## src/rtl/mips_loader_pkg.sv

```systemverilog
// mips_loader_pkg: loader state encoding, byte framing constants and the instruction word type.
package mips_loader_pkg;
    typedef enum logic [2:0] {IDLE, HDR, DATA, CSUM, DONE} state_e;
    localparam int HDR_BYTES      = 2;
    localparam int BYTES_PER_WORD = 4;
    typedef logic [31:0] word_t;
endpackage

```

## src/rtl/byte_packer.sv

```systemverilog
// byte_packer: shifts bytes MSB-first into a 32-bit word and flags the fourth byte of each word.
module byte_packer
    import mips_loader_pkg::*;
(
    input  logic       clk,
    input  logic       reset,
    input  logic       clr_i,
    input  logic       byte_en_i,
    input  logic [7:0] byte_i,
    output logic [1:0] cnt_o,
    output word_t      word_o,
    output logic       word_valid_o
);
    logic [1:0] cnt_q, cnt_d;
    word_t      sh_q, sh_d;
    assign word_o       = {sh_q[23:0], byte_i};
    assign word_valid_o = byte_en_i && cnt_q == 2'(BYTES_PER_WORD - 1);
    assign cnt_o        = cnt_q;
    always_comb begin
        cnt_d = clr_i ? 2'd0 : byte_en_i ? cnt_q + 2'd1 : cnt_q;
        sh_d  = byte_en_i ? word_o : sh_q;
    end
    always_ff @(posedge clk) begin
        if (reset) begin
            cnt_q <= '0;
            sh_q  <= '0;
        end else begin
            cnt_q <= cnt_d;
            sh_q  <= sh_d;
        end
    end
endmodule

```

## src/rtl/imem_loader.sv

```systemverilog
// imem_loader: loads a length-prefixed byte image into instruction memory while holding the core in reset.
// Defining IMEM_LOADER_CHECKSUM_EN adds a trailing XOR checksum word verified before DONE.
module imem_loader
    import mips_loader_pkg::*;
#(
    parameter int ADDR_W = 8
) (
    input  logic              clk,
    input  logic              reset,
    input  logic              start,
    input  logic              in_valid,
    input  logic [7:0]        in_data,
    output logic              in_ready,
    output logic              imem_we,
    output logic [ADDR_W-1:0] imem_addr,
    output logic [31:0]       imem_wdata,
    output logic              core_reset,
    output logic              busy,
    output logic              done,
    output logic              error
);
    localparam logic [32:0] DEPTH = 33'd1 << ADDR_W;
`ifdef IMEM_LOADER_CHECKSUM_EN
    localparam state_e LAST_NEXT = CSUM;
    word_t csum_q, csum_d;
`else
    localparam state_e LAST_NEXT = DONE;
`endif
    state_e            state_q, state_d;
    logic [15:0]       n_q, n_d;
    logic [ADDR_W:0]   idx_q, idx_d;
    logic              we_q, we_d;
    logic [ADDR_W-1:0] addr_q, addr_d;
    word_t             wdata_q, wdata_d;
    logic              done_q, done_d, error_q, error_d, core_reset_q;
    logic              byte_en, hdr_last, clr, word_valid, bad_n, last_word;
    logic [1:0]        cnt;
    word_t             word;
    assign in_ready   = state_q inside {HDR, DATA, CSUM};
    assign busy       = state_q != IDLE;
    assign byte_en    = in_valid && in_ready;
    assign hdr_last   = state_q == HDR && byte_en && cnt == 2'(HDR_BYTES - 1);
    assign clr        = state_q == IDLE || hdr_last;
    assign bad_n      = word[15:0] == 16'd0 || {17'd0, word[15:0]} > DEPTH;
    assign last_word  = 33'(idx_q) + 33'd1 == {17'd0, n_q};
    assign imem_we    = we_q;
    assign imem_addr  = addr_q;
    assign imem_wdata = wdata_q;
    assign done       = done_q;
    assign error      = error_q;
    assign core_reset = core_reset_q;
    byte_packer u_packer (
        .clk         (clk),
        .reset       (reset),
        .clr_i       (clr),
        .byte_en_i   (byte_en),
        .byte_i      (in_data),
        .cnt_o       (cnt),
        .word_o      (word),
        .word_valid_o(word_valid)
    );
    always_comb begin
        state_d = state_q;
        n_d     = n_q;
        idx_d   = idx_q;
        we_d    = 1'b0;
        addr_d  = addr_q;
        wdata_d = wdata_q;
        done_d  = done_q;
        error_d = error_q;
`ifdef IMEM_LOADER_CHECKSUM_EN
        csum_d  = csum_q;
`endif
        case (state_q)
            IDLE: if (start) begin
                state_d = HDR;
                done_d  = 1'b0;
                error_d = 1'b0;
                idx_d   = '0;
                addr_d  = '0;
`ifdef IMEM_LOADER_CHECKSUM_EN
                csum_d  = '0;
`endif
            end
            HDR: if (hdr_last) begin
                n_d     = word[15:0];
                state_d = bad_n ? IDLE : DATA;
                error_d = bad_n;
            end
            DATA: if (word_valid) begin
                we_d    = 1'b1;
                addr_d  = idx_q[ADDR_W-1:0];
                wdata_d = word;
                idx_d   = idx_q + 1'b1;
`ifdef IMEM_LOADER_CHECKSUM_EN
                csum_d  = csum_q ^ word;
`endif
                state_d = last_word ? LAST_NEXT : DATA;
            end
`ifdef IMEM_LOADER_CHECKSUM_EN
            // csum_q already holds the XOR of all N data words here
            CSUM: if (word_valid) begin
                state_d = word == csum_q ? DONE : IDLE;
                error_d = word != csum_q;
            end
`endif
            DONE: begin
                done_d  = 1'b1;
                state_d = IDLE;
            end
            default: state_d = IDLE;
        endcase
    end
    always_ff @(posedge clk) begin
        if (reset) begin
            state_q      <= IDLE;
            n_q          <= '0;
            idx_q        <= '0;
            we_q         <= 1'b0;
            addr_q       <= '0;
            wdata_q      <= '0;
            done_q       <= 1'b0;
            error_q      <= 1'b0;
            core_reset_q <= 1'b1;
        end else begin
            state_q      <= state_d;
            n_q          <= n_d;
            idx_q        <= idx_d;
            we_q         <= we_d;
            addr_q       <= addr_d;
            wdata_q      <= wdata_d;
            done_q       <= done_d;
            error_q      <= error_d;
            core_reset_q <= busy;
        end
    end
`ifdef IMEM_LOADER_CHECKSUM_EN
    always_ff @(posedge clk) csum_q <= reset ? '0 : csum_d;
`endif
endmodule

```

## config.mk

```make
export PLATFORM = asap7
export DESIGN_NAME = imem_loader
export DESIGN_NICKNAME = d
export VERILOG_FILES = /design/src/rtl/mips_loader_pkg.sv /design/src/rtl/byte_packer.sv /design/src/rtl/imem_loader.sv
export SDC_FILE = /design/constraint.sdc
export NUM_CORES = 1
export LEC_CHECK = 0
export BUFFER_PORTS_ARGS = -buffer_cell BUFx2_ASAP7_75t_R
export CORE_MARGIN = 3
export CORE_UTILIZATION = 35
export CORNER = BC
export DETAILED_ROUTE_END_ITERATION = 8
export SLEW_MARGIN = 15
export SYNTH_ARGS = -nofsm -noshare
export SYNTH_HDL_FRONTEND = slang
export SYNTH_SLANG_ARGS = --single-unit
```

## constraint.sdc

```tcl
# times in ps, capacitances in fF
create_clock -name clk -period 289 [get_ports clk]
set_clock_uncertainty 10 [all_clocks]
set_input_delay 14.45 -clock clk [delete_from_list [all_inputs] [get_ports clk]]
set_output_delay 14.45 -clock clk [all_outputs]
set_load 2 [all_outputs]
```

==> results.txt <==
Die Y - 19.7 µm
Clock power frac - 29.5%
Max clock buf depth - 2
DRC Markers - 0
DR iter-0 viols - 128
GRT overflow - 0
Synth top cells by count - DFFHQNx1, INVx1, OA211x2
Levels on crit path - 6
Worst Hold Class - in2reg
sw frac - 29.1%
fin util - 41.2%
Vias - 4466
design area - 74.5 µm²
number of max-slew violations in the final report - 0
total number of H-tree levels - 3
worst skew pair latency - 50 ps
largest fanout on the critical path - 8
startpoint type of the worst setup path - flop
share of layout cells above drive strength 1 - 39.1%
post-synthesis sequential area ratio - 43.3%
core outline area - 181 µm²
CP max stage cell - DFFHQNx1
Yosys top cell area share - 43.3%
slew margin rel. - 54.0%
synth warn - 1
Hold Path Stages - 4
# Max-Cap Violations - 0
critical path data required time - 317 ps
routability cong. - 0.547
Critical Path AT - 279 ps
CTS tree - built
final hold viol count - 0
syn nets - 523
clock sink total - 98
largest net degree at the start of global routing - 88
Sum Neg Setup Slack - 0 ps
CTS root buf - BUFx4
cells on worst reg2reg path - 6
vias in the first global route - 4067
Synth Area per Inst - 0.129 µm²
peak supply drop - 3430 µV
CP Capture Type - flop
Detailed Route WL - 1390 µm
min Tclk post-route - 251 ps
hold_ws - 3.24 ps
area grow syn2layout - 12.9%
TritonRoute pass-1 iters - 4
final setup fails - 0
status - finished, final reports clean
Syn Std Cell Area - 66.0 µm²
Antenna Cells - 0
Logic pwr share - 17.5%
cell taking the most area after synthesis - DFFHQNx1
top-count cell post-synth - DFFHQNx1
nets - 586
Worst path top cell family by delay - simple AND/OR/NAND/NOR gates
Pint - 0.781 mW
RSZ-0062 raised after global routing - no
antenna viol nets, final - 0
FFs w/ async S/R, synth - 0%
Reg clk slew, reported paths - 23 ps
Die ar. - 389 µm²
GRT Util Overall - 4.30%
largest stage delay on the critical path - 54 ps
largest cells by area after synthesis - DFFHQNx1, OA211x2, NAND2x1, INVx1, OR3x1
CP bufs+invs - 0
chip width - 19.7 µm
Setup CP Type - reg2reg
row cnt - 49
number of synthesized register bits - 98
critical-path cell list - OR4x1, OR3x1, OR4x1, OA211x2, OR5x1, NOR3x1
Reg power frac - 53.0%
Ports - 58
Port-buffer cells - 57
Distinct cells, synth - 30
first-pass GRT wire length - 2140 µm
DP HPWL - 1010 µm
net switching power - 0.321 mW
P per Cell Area - 14800 nW/µm²
Tightest Pin Transition - 147 ps
dpl cell area - 71.1 µm²
top_reg_cell synth - DFFHQNx1
Wirelength per Cell - 2.06 µm
Initial Util - 36.5%
cell mode on critical path - OR4x1
Lkg Pwr - 49.1 nW
synthesized instance count - 511
fill count - 921
FMAX - 3980 MHz
vias per cell - 6.61
post-route clock period utilization - 86.8%
TritonCTS Buffers - 9
per-layer routing:
layer	share of wire (%)	vias up	wire length (µm)	track usage (%)
M3	43	197	595	7.55
M7	0	-	0	0
M4	9.6	41	133	1.75
M2	45	2396	620	10.2
M1	-	1832	-	-
M6	0	0	0	0
M5	3.1	0	43	1.61
worst paths after layout:
check | start | slack [ps] | endpoint
min reg2reg | imem_addr[1] | 38 | imem_addr[1]
max reg2reg | idx_q[2] | 38 | state_q[2]
max | idx_q[2] | 38 | state_q[2]
min | in_data[6] | 3 | u_packer.sh_q[6]
worst reg2reg max path, stage delays in order (launching register included):
cell and delay [ps]:
DFFHQNx1 54, OR4x1 50, OR3x1 31, OR4x1 26, OA211x2 28, OR5x1 30, NOR3x1 10
cell usage in the layout, fill, tap and decap left out, types with 8 or more instances in the layout:
cell,netlist,final
INVx1,81,81
NAND2x1,72,72
OR3x1,26,26
BUFx4,0,9
OAI22x1,9,9
OR4x1,11,11
OA21x2,8,8
XNOR2x2,10,10
AOI21x1,8,8
AO21x1,15,15
AND3x1,10,10
NOR2x1,8,8
BUFx2,31,79
DFFHQNx1,98,98
OA211x2,75,75
AND2x2,17,17
power groups by stage:
stage,Clock [mW],Sequential [mW],Combinational [mW]
floorplan,0,0.600,0.167
global placement,0,0.605,0.186
detailed placement,0,0.605,0.187
CTS,0.330,0.584,0.194
global route,0.344,0.586,0.204
finish,0.325,0.584,0.193
state kept, by name, indices dropped and copies added, names as in the netlist:
name            flops
error               1
done                1
u_packer.cnt_o      2
idx_q               9
n_q                16
state_q             3
imem_wdata         32
u_packer.sh_q      24
imem_addr           8
core_reset          1
imem_we             1
logic make-up after synthesis:
logic type                Yosys count  share of synthesized area (%)
AOI/OAI and AO/OA                 121                           21.2
xor gates and xnor gates           17                           4.15
buffers and inverters             117                           9.72
DFF                                98                           43.3
and+or+nand+nor                   158                           21.7
what timing repair did:
action,in CTS,in global routing
setup buffers,0,0
resized for setup,0,0
hold endpoints to repair,35,0
hold buffers,22,0
cell type report:
cell class	count	area (µm²)	area share, %
multi-input combinational	296	31.0	41.6
sequential	98	28.6	38.3
timing repair buffer	88	6.66	8.94
inverter	81	3.54	4.75
tap	98	2.86	3.83
clock buffer	11	1.47	1.98
clock inverter	4	0.394	0.528
through the flow:
step / power (mW) / setup WS [ps] / instances
finish: 1.10 / 38.0 / 676
global placement: 0.791 / 44.4 / 639
floorplan: 0.767 / 55.0 / 511
detailed placement: 0.792 / 43.0 / 639
global route: 1.13 / 32.4 / 676
CTS: 1.11 / 39.0 / 676
Note: power is estimated with default switching activity, not from simulation.
